`src/rtl/bus_dma_master.sv`:
```
// Bus-initiator DMA engine: copies len words from src_addr to dst_addr, holding the bus for the whole block.
// Optional BUS_DMA_FILL_EN adds a pattern-fill mode (fill, fill_pattern) that skips the read phase.
module bus_dma_master #(
  parameter int unsigned ADDR_W = 8,
  parameter int unsigned DATA_W = 32,
  parameter int unsigned LEN_W  = 4
) (
  input  logic              clk,
  input  logic              reset,
  input  logic              start,
  input  logic [ADDR_W-1:0] src_addr,
  input  logic [ADDR_W-1:0] dst_addr,
  input  logic [LEN_W-1:0]  len,
`ifdef BUS_DMA_FILL_EN
  input  logic              fill,
  input  logic [DATA_W-1:0] fill_pattern,
`endif
  output logic              busy,
  output logic              done,
  output logic              m_req,
  input  logic              m_grant,
  output logic              m_wr,
  output logic [ADDR_W-1:0] m_address,
  output logic [DATA_W-1:0] m_dout,
  input  logic [DATA_W-1:0] m_din
);

  typedef enum logic [2:0] {S_IDLE, S_REQ, S_RD, S_WR, S_DONE} state_e;

  state_e              state_q, state_d;
  state_e              resume_q, resume_d;
  logic [LEN_W-1:0]    idx_q, idx_d;
  logic [LEN_W-1:0]    len_q, len_d;
  logic [ADDR_W-1:0]   src_q, src_d;
  logic [ADDR_W-1:0]   dst_q, dst_d;
  logic [DATA_W-1:0]   buf_q, buf_d;
  logic                fill_q, fill_d;

  logic                busy_q, busy_d;
  logic                done_q, done_d;
  logic                req_q, req_d;
  logic                wr_q, wr_d;
  logic [ADDR_W-1:0]   addr_q, addr_d;
  logic [DATA_W-1:0]   dout_q, dout_d;

  // Next state, then outputs decoded from the next state so they leave a register.
  always_comb begin
    state_d  = state_q;
    resume_d = resume_q;
    idx_d    = idx_q;
    len_d    = len_q;
    src_d    = src_q;
    dst_d    = dst_q;
    buf_d    = buf_q;
    fill_d   = fill_q;
    busy_d   = 1'b0;
    done_d   = 1'b0;
    req_d    = 1'b0;
    wr_d     = 1'b0;
    addr_d   = '0;
    dout_d   = '0;

    unique case (state_q)
      S_IDLE: begin
        if (start) begin
          if (len != '0) begin
            src_d    = src_addr;
            dst_d    = dst_addr;
            len_d    = len;
            idx_d    = '0;
            resume_d = S_RD;
            fill_d   = 1'b0;
`ifdef BUS_DMA_FILL_EN
            fill_d = fill;
            if (fill) begin
              resume_d = S_WR;
              buf_d    = fill_pattern;
            end
`endif
            state_d = S_REQ;
          end else begin
            state_d = S_DONE;
          end
        end
      end
      S_REQ: begin
        if (m_grant) state_d = resume_q;
      end
      S_RD: begin
        if (m_grant) begin
          buf_d   = m_din;
          state_d = S_WR;
        end else begin
          resume_d = S_RD;
          state_d  = S_REQ;
        end
      end
      S_WR: begin
        if (m_grant) begin
          if (idx_q == len_q - LEN_W'(1)) begin
            state_d = S_DONE;
          end else begin
            idx_d   = idx_q + LEN_W'(1);
            state_d = fill_q ? S_WR : S_RD;
          end
        end else begin
          resume_d = S_WR;
          state_d  = S_REQ;
        end
      end
      S_DONE:  state_d = S_IDLE;
      default: state_d = S_IDLE;
    endcase

    unique case (state_d)
      S_REQ: begin
        busy_d = 1'b1;
        req_d  = 1'b1;
      end
      S_RD: begin
        busy_d = 1'b1;
        req_d  = 1'b1;
        addr_d = src_d + ADDR_W'(idx_d);
      end
      S_WR: begin
        busy_d = 1'b1;
        req_d  = 1'b1;
        wr_d   = 1'b1;
        addr_d = dst_d + ADDR_W'(idx_d);
        dout_d = buf_d;
      end
      S_DONE: begin
        busy_d = 1'b1;
        done_d = 1'b1;
      end
      default: ;
    endcase
  end

  always_ff @(posedge clk or posedge reset) begin
    if (reset) begin
      state_q  <= S_IDLE;
      resume_q <= S_RD;
      idx_q    <= '0;
      len_q    <= '0;
      src_q    <= '0;
      dst_q    <= '0;
      buf_q    <= '0;
      fill_q   <= 1'b0;
      busy_q   <= 1'b0;
      done_q   <= 1'b0;
      req_q    <= 1'b0;
      wr_q     <= 1'b0;
      addr_q   <= '0;
      dout_q   <= '0;
    end else begin
      state_q  <= state_d;
      resume_q <= resume_d;
      idx_q    <= idx_d;
      len_q    <= len_d;
      src_q    <= src_d;
      dst_q    <= dst_d;
      buf_q    <= buf_d;
      fill_q   <= fill_d;
      busy_q   <= busy_d;
      done_q   <= done_d;
      req_q    <= req_d;
      wr_q     <= wr_d;
      addr_q   <= addr_d;
      dout_q   <= dout_d;
    end
  end

  assign busy      = busy_q;
  assign done      = done_q;
  assign m_req     = req_q;
  assign m_wr      = wr_q;
  assign m_address = addr_q;
  assign m_dout    = dout_q;

endmodule

```
`config.mk`:
```
export PLATFORM = asap7
export DESIGN_NAME = bus_dma_master
export DESIGN_NICKNAME = d
export VERILOG_FILES = /design/src/rtl/bus_dma_master.sv
export SDC_FILE = /design/constraint.sdc
export NUM_CORES = 1
export LEC_CHECK = 0
export BUFFER_PORTS_ARGS = -buffer_cell BUFx2_ASAP7_75t_R
export CAP_MARGIN = 20
export CORE_UTILIZATION = 39
export CORNER = TC
export DETAILED_ROUTE_END_ITERATION = 12
export PLACE_DENSITY = 0.63
export SKIP_LAST_GASP = 1
export SLEW_MARGIN = 20
export SYNTH_ARGS = -nofsm -noshare
export SYNTH_HDL_FRONTEND = slang
export SYNTH_SLANG_ARGS = --single-unit
```
`constraint.sdc`:
```
# times in ps, capacitances in fF
create_clock -name clk -period 613 [get_ports clk]
set_input_delay 122.6 -clock clk [delete_from_list [all_inputs] [get_ports clk]]
set_output_delay 122.6 -clock clk [all_outputs]
set_load 5 [all_outputs]
```
==> impl.org, run 1 <==
** Setup path
- Data arrival, critical path :: 556 ps
- Data on the critical path is required at its endpoint by 662 ps.
- In this design, the critical path's most frequently occurring cell is OA21x2_ASAP7_75t_R.
- Number of buffers and inverters on the critical path :: 1
- The signal on the critical path passes through AND4x1 > AND2x4 > NOR2x1 > AO21x1 > OR2x2 > OA21x2 > AND2x2 > FAx1 > INVx1 > MAJx2 > OAI21x1 > OA21x2 > OA21x2.
- The worst setup path is of the reg2reg kind.
- CP top delay family :: simple AND/OR/NAND/NOR gates
- The largest single stage delay on the critical path is 87 ps.
- The slowest stage of the critical path is the DFFASRHQNx1_ASAP7_75t_R cell.
- Capturing element type of the critical path :: flop
- STA classifies the critical path startpoint as a flop.
- In this run the worst path has a maximum fanout of 27.

** Floorplan
- After floorplanning, the core was sized to cover between 150 and 200 um^2.
- The floorplan step defined a die boundary enclosing 225 um^2.
- The initialized floorplan defines 47 standard-cell rows.
- The die is ~15 um wide.
- Vertical die dimension :: 15.0 um
- Ports placed on the boundary :: 100
- Initial Util :: 40.2%

** STA
- Final setup TNS :: 0 ps
- The smallest clock period supported by the final layout is computed as 508 ps.
- Setup slack after layout :: between 100 and 150 ps
- Highest clock rate :: 1970 MHz
- Final number of setup-violating endpoints :: 0
- Setup repair after global routing left no endpoint under its margin.
- Clock skew on the completed layout was measured at approximately 5.6 ps.
- Headroom to the max-slew limit came out at approximately 48%.
- Transition at the pin with the smallest max-transition slack :: ~170 ps
- Final Max Slew Viols :: 0
- The number of hold violations in the final report came to 0.
- The worst path uses just over 80% of the clock period.

** GRT
- M4 routing resource usage after global routing :: 2.40%
- Via count of the first global-routing pass :: 3964
- Global routing finished with a remaining overflow of 0.
- First-pass GRT wire length :: 1.93 mm
- Entering global routing, the biggest net connects 77 pins.
- The global routing stage identified its most utilized layer as M2.
- For this run, global-route usage on M3 was measured as 12.6%.
- M2 usage in global routing :: 15.1%
- For this run, the total global-route usage over all layers was measured as 6.58%.

** Run status
- The run finished with clean final reports.

** Finish
- The multi-input combinational cells in the finished layout cover a total of roughly 22 um^2.
- Final-layout fill cell count :: 865
- From synthesis to final layout, the design area changed by 23.8%.
- Of the cells placed in the final design, the portion with a size suffix greater than 1 is 33.7%.
- At the end of the flow, the number of nets in the layout was 676.
- Registers take 39.0 um^2.
- Final cell count without fillers :: 717
- Antenna cell count :: 0

** Clocking
- Count of buffers added by post-CTS timing repair for setup :: 0
- Deepest level of the CTS H-tree :: 3
- CTS tree :: built
- Hold_buf cts :: 0
- Count of instances resized after the clock tree is built :: 0
- The clock reaches the later pin of the worst-skew pair after 67 ps.
- The clock net in this run drives a total of 103 sinks.
- Counting along the longest clock path gives a buffer depth of 2.
- The number of clock buffers added by TritonCTS is 9.
- After clock tree synthesis, the clock-pin slew on the worst setup and hold paths is 32 ps.
- Root buffer cell :: BUFx4_ASAP7_75t_R

** Power and ir drop
- Standby leakage power :: 51.9 nW
- Power comes to 0.000852 W.
- Power density over cell area :: 10400 nW/um^2
- The worst-case IR drop observed on VDD is 2.27 mV.

** Job
- The tool flagged a number of max-cap violations equal to 0.

** Synth
- After synthesis, the mean cell area works out to roughly 0.16 um^2.
- After synthesis, the share of flip-flops with an asynchronous set or reset is 100%.
- Ys Warns :: 1
- After synthesis the netlist holds a flip-flop and latch count of 103.
- Yosys top cell area share :: roughly 60%
- Sequential cell area fraction in the yosys report :: 59.1%
- The most common cell in the synthesized netlist is DFFASRHQNx1_ASAP7_75t_R.
- Syn Std Cell Area :: 66.1 um^2
- Main flop type after synthesis :: DFFASRHQNx1_ASAP7_75t_R
- Most common library cells after synthesis :: 103 x DFFASRHQNx1_ASAP7_75t_R, 64 x INVx1_ASAP7_75t_R, 55 x AO21x1_ASAP7_75t_R
- Library cell occupying the most area in the post-synthesis netlist :: DFFASRHQNx1_ASAP7_75t_R
- Number of distinct library cells after synthesis :: 32
- Synthesis produced a netlist whose cell count is 418.
- Area contributors post-synth :: DFFASRHQNx1_ASAP7_75t_R 59%, AO21x1_ASAP7_75t_R 7.3%, NOR2x1_ASAP7_75t_R 6.5%, AND2x2_ASAP7_75t_R 5.6%, INVx1_ASAP7_75t_R 4.2%

** Drt
- Detailed router's first-iteration violation count :: 52
- Remaining design rule violation count :: 0
- Total iterations of the first detailed-routing run :: 3
- Final wirelength :: approximately 1.2 mm
- Final antenna-violating net count :: 0
- After detailed routing, the average wire length per cell comes to 1.65 um.
- After detailed routing, the number of vias per cell comes to between 5 and 6.
- Number of vias after detailed routing :: 4089

** Worst hold path
- The tightest min-delay check is of the in2async type.

** Place
- PortBufs :: 99
- Weighted congestion reported at the end of routability-driven placement :: 0.546
- Including well taps, the total number of placed cells is approximately 700.
- Half-perimeter wire length after detailed placement :: around 850 um
- Post-placement worst setup slack :: 63.0 ps
per-layer routing:
metal / vias to the layer above / wire, um
M5: 0 / 42
M1: 1585 / -
M6: 0 / 0
M7: - / 0
M3: 211 / 557
M2: 2243 / 480
M4: 50 / 100
final cells by class:
cell class / count / area share, %
Clock buffer: 12 / 1.71
Sequential cell: 103 / 47.8
Inverter: 64 / 3.46
Multi-Input combinational cell: 231 / 27.5
Tie cell: 103 / 5.51
Clock inverter: 4 / 0.535
Timing Repair Buffer: 106 / 10.2
Tap cell: 94 / 3.35
flip-flops by register name, indices dropped and copies added, names as in the netlist, 2 cells and up:
register and count:
buf_q 32, dst_q 8, idx_q 4, len_q 4
m_address 8, m_dout 32, src_q 8, state_q 2
cells by family (layout without fill, tap and decap cells):
logic type	count (synthesis)	in the layout	share of synthesized area [%]
compound gates	89	89	13.0
xor+xnor	9	9	2.21
fa+ha+maj	3	3	0.817
buf+inv	83	186	6.84
flops	103	103	59.1
other cells	1	103	0.0662
simple gates	130	130	17.9
placed cells by master (no fill, tap or decap), drive strengths merged, types with 6 or more instances in the layout:
cell type / n
AND2: 43
TIEHI: 103
INV: 68
OR2: 9
XNOR2: 6
OA21: 21
NAND2: 11
NOR2: 49
BUF: 118
OR3: 6
DFFASRHQN: 103
AO21: 56
final timing paths:
kind | startpoint | to | slack, ps | cells past startpoint
min in group clk | src_q[2] | src_q[2] | 67 | 2
worst max-delay path | state_q[0] | m_address[7] | 105 | 13
max in group asynchronous | reset | m_address[2] | 433 | 4
worst max register to register | state_q[0] | m_address[7] | 105 | 13
worst min-delay path | reset | m_dout[17] | 58 | 2
worst min register to register | src_q[2] | src_q[2] | 67 | 2
report_power, final:
group	switching (W)	leakage, nW	internal (W)
Combinational	0.000214	32.8	0.000196
Clock	0.0000684	2.32	0.0000462
Sequential	0.0000398	16.9	0.000288
Total	0.000322	51.9	0.000530
through the flow:
| stage | cell area (um^2) | util (%) | hold slack (ps) |
|---|---|---|---|
| after global routing | 81.8 | 49.7 | 51.8 |
| after global placement | 79.3 | 48.2 | 68.6 |
| after floorplan | 70.5 | - | 66.0 |
| final | 81.8 | 49.7 | 58.2 |
| after CTS | 81.1 | 49.3 | 67.4 |
| after detailed placement | 79.3 | 48.2 | 68.3 |
(Power assumes the default switching activity.)
==> run 2, diff against run 1 <==
Clock period 613 ps to 472 ps, I/O delays scaled along.
==> run 2 against run 1 <==
Design area rose by 0.95%. Clock power rose by 23%. Sequential cell count did not move. Setup slack got worse by 87 ps. Core utilization rose by 0.47 points. Via count rose by 0.81%. Register-to-register slack got worse by 87 ps. Power rose by 31%. Sequential power rose by 29%. Worst hold slack got worse by 12 ps. Critical path depth did not move. Largest cell class unchanged. Highest routed layer unchanged.
==> impl.org, run 2 (same netlist as run 1, synthesis figures left out) <==
** GRT
- GRT overflow :: 0
- For this run, the total global-route usage over all layers was measured as 6.55%.
- The number of global-route vias before repair was between 3000 and 4000.
- Entering global routing, the biggest net connects 60 pins.
- First-pass GRT wire length :: 1.91 mm

** Place
- The congestion estimate from routability-driven global placement came to 0.549.
- PortBufs :: 99
- Half-perimeter wire length after detailed placement :: ~900 um

** STA
- For the final database, setup skew stands at 5.02 ps.
- Crit share post-route :: 96.1%
- For the pin with the worst max-slew slack, the measured transition is 186 ps.
- Counting I/O delays and the setup requirement, the final critical path takes between 400 and 500 ps.
- Final setup TNS :: 0 ps
- Setup violations remaining at the end of the flow were counted as 0.
- The number of hold violations in the final report was 0.
- Highest clock rate :: 2200 MHz
- RSZ-0062 raised after global routing :: false
- Final Max Slew Viols :: 0
- Rel. slew slack :: 42.0%

** Drt
- For this run, the detailed router's first-pass iteration total came to 3.
- Remaining design rule violation count :: 0
- Final antenna-violating net count :: 0
- Final wirelength :: approximately 1.2 mm
- Detailed router's first-iteration violation count :: 67
- In the routed layout, each cell is associated on average with a via count of 5.66.
- Dividing the detail-routed wire length by the instance count gives between 1.5 and 2 um.
- Number of vias after detailed routing :: 4122

** Setup path
- Data arrival, critical path :: 502 ps
- By startpoint and endpoint, the worst setup path is classified as reg2reg.
- For this run, the slowest stage of the critical path takes 87 ps.
- R2R Path Start :: idx_q[0]
- R2R Setup Slk :: roughly 18 ps
- The critical path contains buffers and inverters numbering 3 combined.
- CP top delay family :: compound AO/OA/AOI/OAI gates
- STA classifies the critical path endpoint as a flop.
- Along the worst path, the maximum fanout reaches 7.
- Data required time of the worst path :: 521 ps
- Slowest cell on the critical path :: DFFASRHQNx1_ASAP7_75t_R
- The critical path goes through INVx1 > AND4x1 > OA31x2 > AO21x1 > BUFx3 > OAI21x1 > AND2x4 > FAx1 > INVx1 > MAJx2 > OAI21x1 > OA21x2 > OA21x2.
- Kind of start point of the critical path :: flop
- Length in cells of the worst reg-to-reg path :: 13
- Logic depth of the worst setup path including buffers :: 13
- The worst register-to-register path ends at m_address[5].

** Clocking
- The tree is rooted in a BUFx4_ASAP7_75t_R.
- The H-tree was split into 3 levels.
- Hold_buf cts :: 0
- Count of instances resized after the clock tree is built :: 0
- Count of buffers added by post-CTS timing repair for setup :: 0
- After clock tree synthesis, the clock-pin slew on the worst setup and hold paths is slightly below 30 ps.
- Clock tree synthesis inserted a total of 9 buffers.
- Number of buffers between clock root and the deepest sink :: 2
- TritonCTS built the clock tree.
- Clock insertion delay at the later pin of the skew report :: 66 ps
- CTS sink count :: 103

** Floorplan
- Once the floorplan was initialized, standard cells occupied 40.2% of the core.
- Vertical die dimension :: 15.0 um
- Ports placed on the boundary :: 100
- The total area inside the core boundary comes to 164 um^2.
- Placement Rows :: 47
- The die covers 225 um^2.
- DIE WIDTH :: between 15 and 20 um

** Finish
- For this run, the post-layout net count is 687.
- The repair_antennas step left the layout with diodes totalling 0.
- Post-route core utilization :: 50.2%
- Top library cells by usage in the layout, fill and taps aside :: 103 x DFFASRHQNx1_ASAP7_75t_R, 103 x TIEHIx1_ASAP7_75t_R, 101 x BUFx2_ASAP7_75t_R, 63 x INVx1_ASAP7_75t_R, 55 x AO21x1_ASAP7_75t_R
- In the final layout, the share of cells above drive strength 1 is 35.0%.
- The area growth from synthesis to layout is 24.9%.

** Job
- Max-capacitance violation count :: 0

** Worst hold path
- The worst hold path belongs to the class in2reg.
- Hold Path Cell Cnt :: 2
- The worst hold path begins at m_din[5].
- Worst Hold Path EP :: buf_q[5]

** Power and ir drop
- Summing internal, switching and leakage power gives 0.00112 W.
- Power density over cell area :: about 14000 nW/um^2
- VDD IR max :: approximately 3.7 mV
- In this run the static leakage power is 52.8 nW.

** Run status
- The flow ran to the end, and the final reports show no timing, DRC or antenna violations.
-- run 2: layer usage --
metal	part of all wire (%)	vias to the layer above	GRT usage [%]	routed length, um
M7	0	-	0	0
M6	0	0	0	0
M5	4.0	0	2.64	47
M4	9.7	47	2.56	114
M3	46	197	12.2	547
M2	40	2272	15.1	466
M1	-	1606	-	-
-- run 2: worst max path at each step --
stage                     slack, ps      endpoint  startpoint
final                            18  m_address[5]    idx_q[0]
after global routing              6  m_address[5]    idx_q[0]
after CTS                        19  m_address[5]    idx_q[0]
after detailed placement          3  m_address[5]       start
after global placement            7  m_address[5]       start
after floorplan                  -2  m_address[5]       start
-- run 2: where the power goes --
| group | internal [W] | switching (W) | leakage (nW) |
|---|---|---|---|
| Clock | 0.0000584 | 0.0000841 | 2.10 |
| Combinational | 0.000267 | 0.000283 | 33.9 |
| Sequential | 0.000374 | 0.0000488 | 16.9 |
| Total | 0.000700 | 0.000416 | 52.8 |
-- run 2: worst register-to-register path: cells and delay by family (launching register included) --
family / cells / stage delay, ps
compound gates: 6 / 174
flops: 1 / 87
buf+inv: 3 / 69
simple gates: 2 / 57
fa+ha+maj: 2 / 53
-- run 2: area by class of cell --
type                            count  area, um^2
Clock buffer                       13        1.44
Fill cell                         852        81.9
Tap cell                           94        2.74
Sequential cell                   103        39.0
Timing Repair Buffer              117        8.91
Tie cell                          103        4.51
Clock inverter                      3       0.496
Inverter                           64        2.83
Multi-Input combinational cell    231        22.6
-- run 2: metrics by stage --
| step | cell area (um^2) | hold slack [ps] | instances | worst slack (ps) |
|---|---|---|---|---|
| floorplan | 70.9 | 66.0 | 520 | -1.66 |
| global placement | 80.6 | 68.4 | 712 | 6.62 |
| detailed placement | 80.6 | 68.7 | 712 | 2.83 |
| CTS | 82.5 | 43.6 | 728 | 19.1 |
| global route | 82.5 | 41.0 | 728 | 5.60 |
| finish | 82.5 | 46.5 | 728 | 18.2 |
==> run 3, diff against run 2 <==
Clock period 472 ps to 485 ps, I/O delays scaled along.
==> run 3 against run 2 <==
Combinational power down 5.1%. Register-to-register slack about the same. Design area fell by 0.39%. Non-clock buffer count down 4. Sequential share of layout area rose by 0.18 points. First-iteration DRC count up 39%. Core utilization down 0.20 points. Clock-buffer cell count down 3. Via count rose by 0.22%. Clock power is essentially flat. Clock skew is 0.38 ps higher. Largest cell class unchanged.
==> impl.org, run 3 (same netlist as run 1, synthesis figures left out) <==
** Floorplan
- Core box area :: 164 um^2
- Area enclosed by the die boundary :: 225 um^2
- The floorplan has 47 rows.
- DIE WIDTH :: 15.0 um
- The initial utilization of the core area, before any placement, comes to about two fifths.
- Ports placed on the boundary :: 100
- Measured along the y axis, the die boundary spans 15.0 um.

** Drt
- Final wirelength :: 1.15 mm
- The first TritonRoute pass finished after 3 iterations.
- In the routed design, unresolved DRC markers number 0.
- Detailed router's first-iteration violation count :: 93
- The routed layout has 4131 vias.
- Dividing the detail-routed wire length by the instance count gives 1.59 um.
- Dividing the detail-routed via count by the number of cells gives 5.71.
- The count of nets left with antenna violations once routing finished came out at 0.

** Setup path
- The worst register-to-register path begins at idx_q[0].
- Capturing element type of the critical path :: flop
- In this run the number of cells on the critical path is 13.
- Of all nets on the critical path, the largest fanout is 7.
- Tracing the worst setup path back leads to its startpoint at idx_q[0].
- STA classifies the critical path startpoint as a flop.
- On the critical path, the stage with the largest delay is an instance of DFFASRHQNx1_ASAP7_75t_R.
- Data required time of the worst path :: about 540 ps
- Largest stage delay on the critical path :: 88 ps
- Setup crit end :: m_address[5]
- Critical path, cell by cell :: INVx1 > AND4x1 > OA31x2 > AO21x1 > BUFx3 > OAI21x1 > AND2x2 > FAx1 > INVx1 > MAJx2 > OAI21x1 > OA21x2 > OA21x2
- The number of buffers and inverters on the critical path is 3.
- Reg-to-reg endpoint :: m_address[5]
- Length in cells of the worst reg-to-reg path :: 13
- At the worst endpoint, the arrival time is roughly 520 ps.
- CP top delay family :: compound AO/OA/AOI/OAI gates
- By startpoint and endpoint, the worst setup path is classified as reg2reg.
- R2R Setup Slk :: about 18 ps

** Finish
- The repair_antennas step left the layout with diodes totalling 0.
- Cells with a size suffix above 1 make up about a third of the layout.
- Relative to the synthesized area, the layout overhead comes to 24.5%.
- Net count reported at finish :: between 600 and 700
- Top library cells by usage in the layout, fill and taps aside :: 103 x DFFASRHQNx1_ASAP7_75t_R, 103 x TIEHIx1_ASAP7_75t_R, 99 x BUFx2_ASAP7_75t_R, 63 x INVx1_ASAP7_75t_R, 55 x AO21x1_ASAP7_75t_R

** STA
- RSZ-0062 raised after global routing :: false
- The worst pin sits at a relative slew slack of 36.9%.
- Worst Hold Slack :: 45.9 ps
- At the pin with the least slew margin, the transition time is 202 ps.
- Final number of setup-violating endpoints :: 0
- Highest clock rate :: 2140 MHz
- Final setup TNS :: 0 ps
- Dividing the final minimum period by the clock period gives between 90 and 100%.
- Clock skew on the completed layout was measured at 5.40 ps.
- The worst path in the final design needs a cycle of 467 ps, including I/O delays and setup.
- The final max-slew violation count is 0.
- The number of hold violations in the final report came to 0.

** Job
- Max-cap violations in this run came to 0.

** Clocking
- CTS saw 103 sinks.
- Clock slew at the register clock pins of the worst setup and hold paths :: 34 ps
- Clock insertion delay at the later pin of the skew report :: 67 ps
- The clock passes through at most 2 buffers.
- The root buffer cell chosen for the clock tree is BUFx4_ASAP7_75t_R.
- Total clock buffers created by CTS :: 9
- TritonCTS built the clock tree.
- Post-CTS repair changed the size of 0 cells.
- The H-tree generated during clock tree synthesis spans 3 levels.
- Hold_buf cts :: 0
- Once the clock tree was built, the setup fixing pass inserted 0 buffers.

** GRT
- Via count of the first global-routing pass :: approximately 4000
- For this run, the total global-route usage over all layers was measured as between 6 and 7%.
- Summed over all layers, the global routing overflow is 0.
- Entering global routing, the biggest net connects between 60 and 70 pins.
- The first global-routing pass estimated 1.89 mm of wire.

** Power and ir drop
- The worst-case IR drop observed on VDD is 2.56 mV.
- In this run, flip-flops and latches consume 38.5% of the power.
- Cell Int Power :: 0.000666 W
- For this design the ratio of total power to cell area is 13100 nW/um^2.
- Switching power summed over all nets :: 0.000408 W
- After layout, the design draws a total of ~0.0011 W.
- Combinational share of power :: 48.6%
- Standby leakage power :: 52.1 nW
- Switching Fraction :: 38.0%
- Share of power burned in the clock network :: 13.0%

** Place
- Weighted congestion reported at the end of routability-driven placement :: 0.533
- Detailed placement finished with a half-perimeter wire length of 865 um.
- Buffers placed on the I/O ports in this run total 99.

** Run status
- The run finished with clean final reports.

** Worst hold path
- The tightest min-delay check is of the in2reg type.
run 3: cell type report:
cell class,count,area [um^2]
tie,103,4.51
inverter,64,2.83
clock buffer,10,1.12
clock inverter,6,1.02
tap,94,2.74
timing repair buffer,113,8.50
multi-input combinational,231,22.5
sequential,103,39.0
fill,864,82.2
run 3: per-stage QoR:
stage / util [%] / area (um^2) / std cells / worst slack, ps
after detailed placement: 48.7 / 80.1 / 708 / 13.5
after global routing: 50.0 / 82.2 / 724 / 5.39
final: 50.0 / 82.2 / 724 / 17.8
after global placement: 48.7 / 80.1 / 708 / 16.5
after CTS: 50.0 / 82.2 / 724 / 16.6
after floorplan: - / 70.6 / 520 / 2.32
run 3: worst min path at each step:
stage | startpoint | endpoint | slack, ps | depth (start not counted)
floorplan | src_q[2] | src_q[2] | 66 | 2
global placement | src_q[2] | src_q[2] | 68 | 2
detailed placement | src_q[2] | src_q[2] | 69 | 2
CTS | m_din[3] | buf_q[3] | 45 | 2
global route | m_din[3] | buf_q[3] | 40 | 2
finish | m_din[3] | buf_q[3] | 46 | 2
run 3: per-layer routing:
metal | track usage [%] | routed length, um
M5 | 3.08 | 57
M7 | 0 | 0
M6 | 0 | 0
M2 | 14.2 | 455
M4 | 2.35 | 94
M3 | 12.3 | 541
run 3: power by group through the flow:
stage / Clock, W / Sequential, W / Combinational (W)
6_report: 0.000139 / 0.000413 / 0.000522
5_1_grt: 0.000150 / 0.000419 / 0.000549
4_1_cts: 0.000143 / 0.000414 / 0.000526
3_5_place_dp: 0 / 0.000421 / 0.000525
3_3_place_gp: 0 / 0.000421 / 0.000519
2_1_floorplan: 0 / 0.000416 / 0.000455
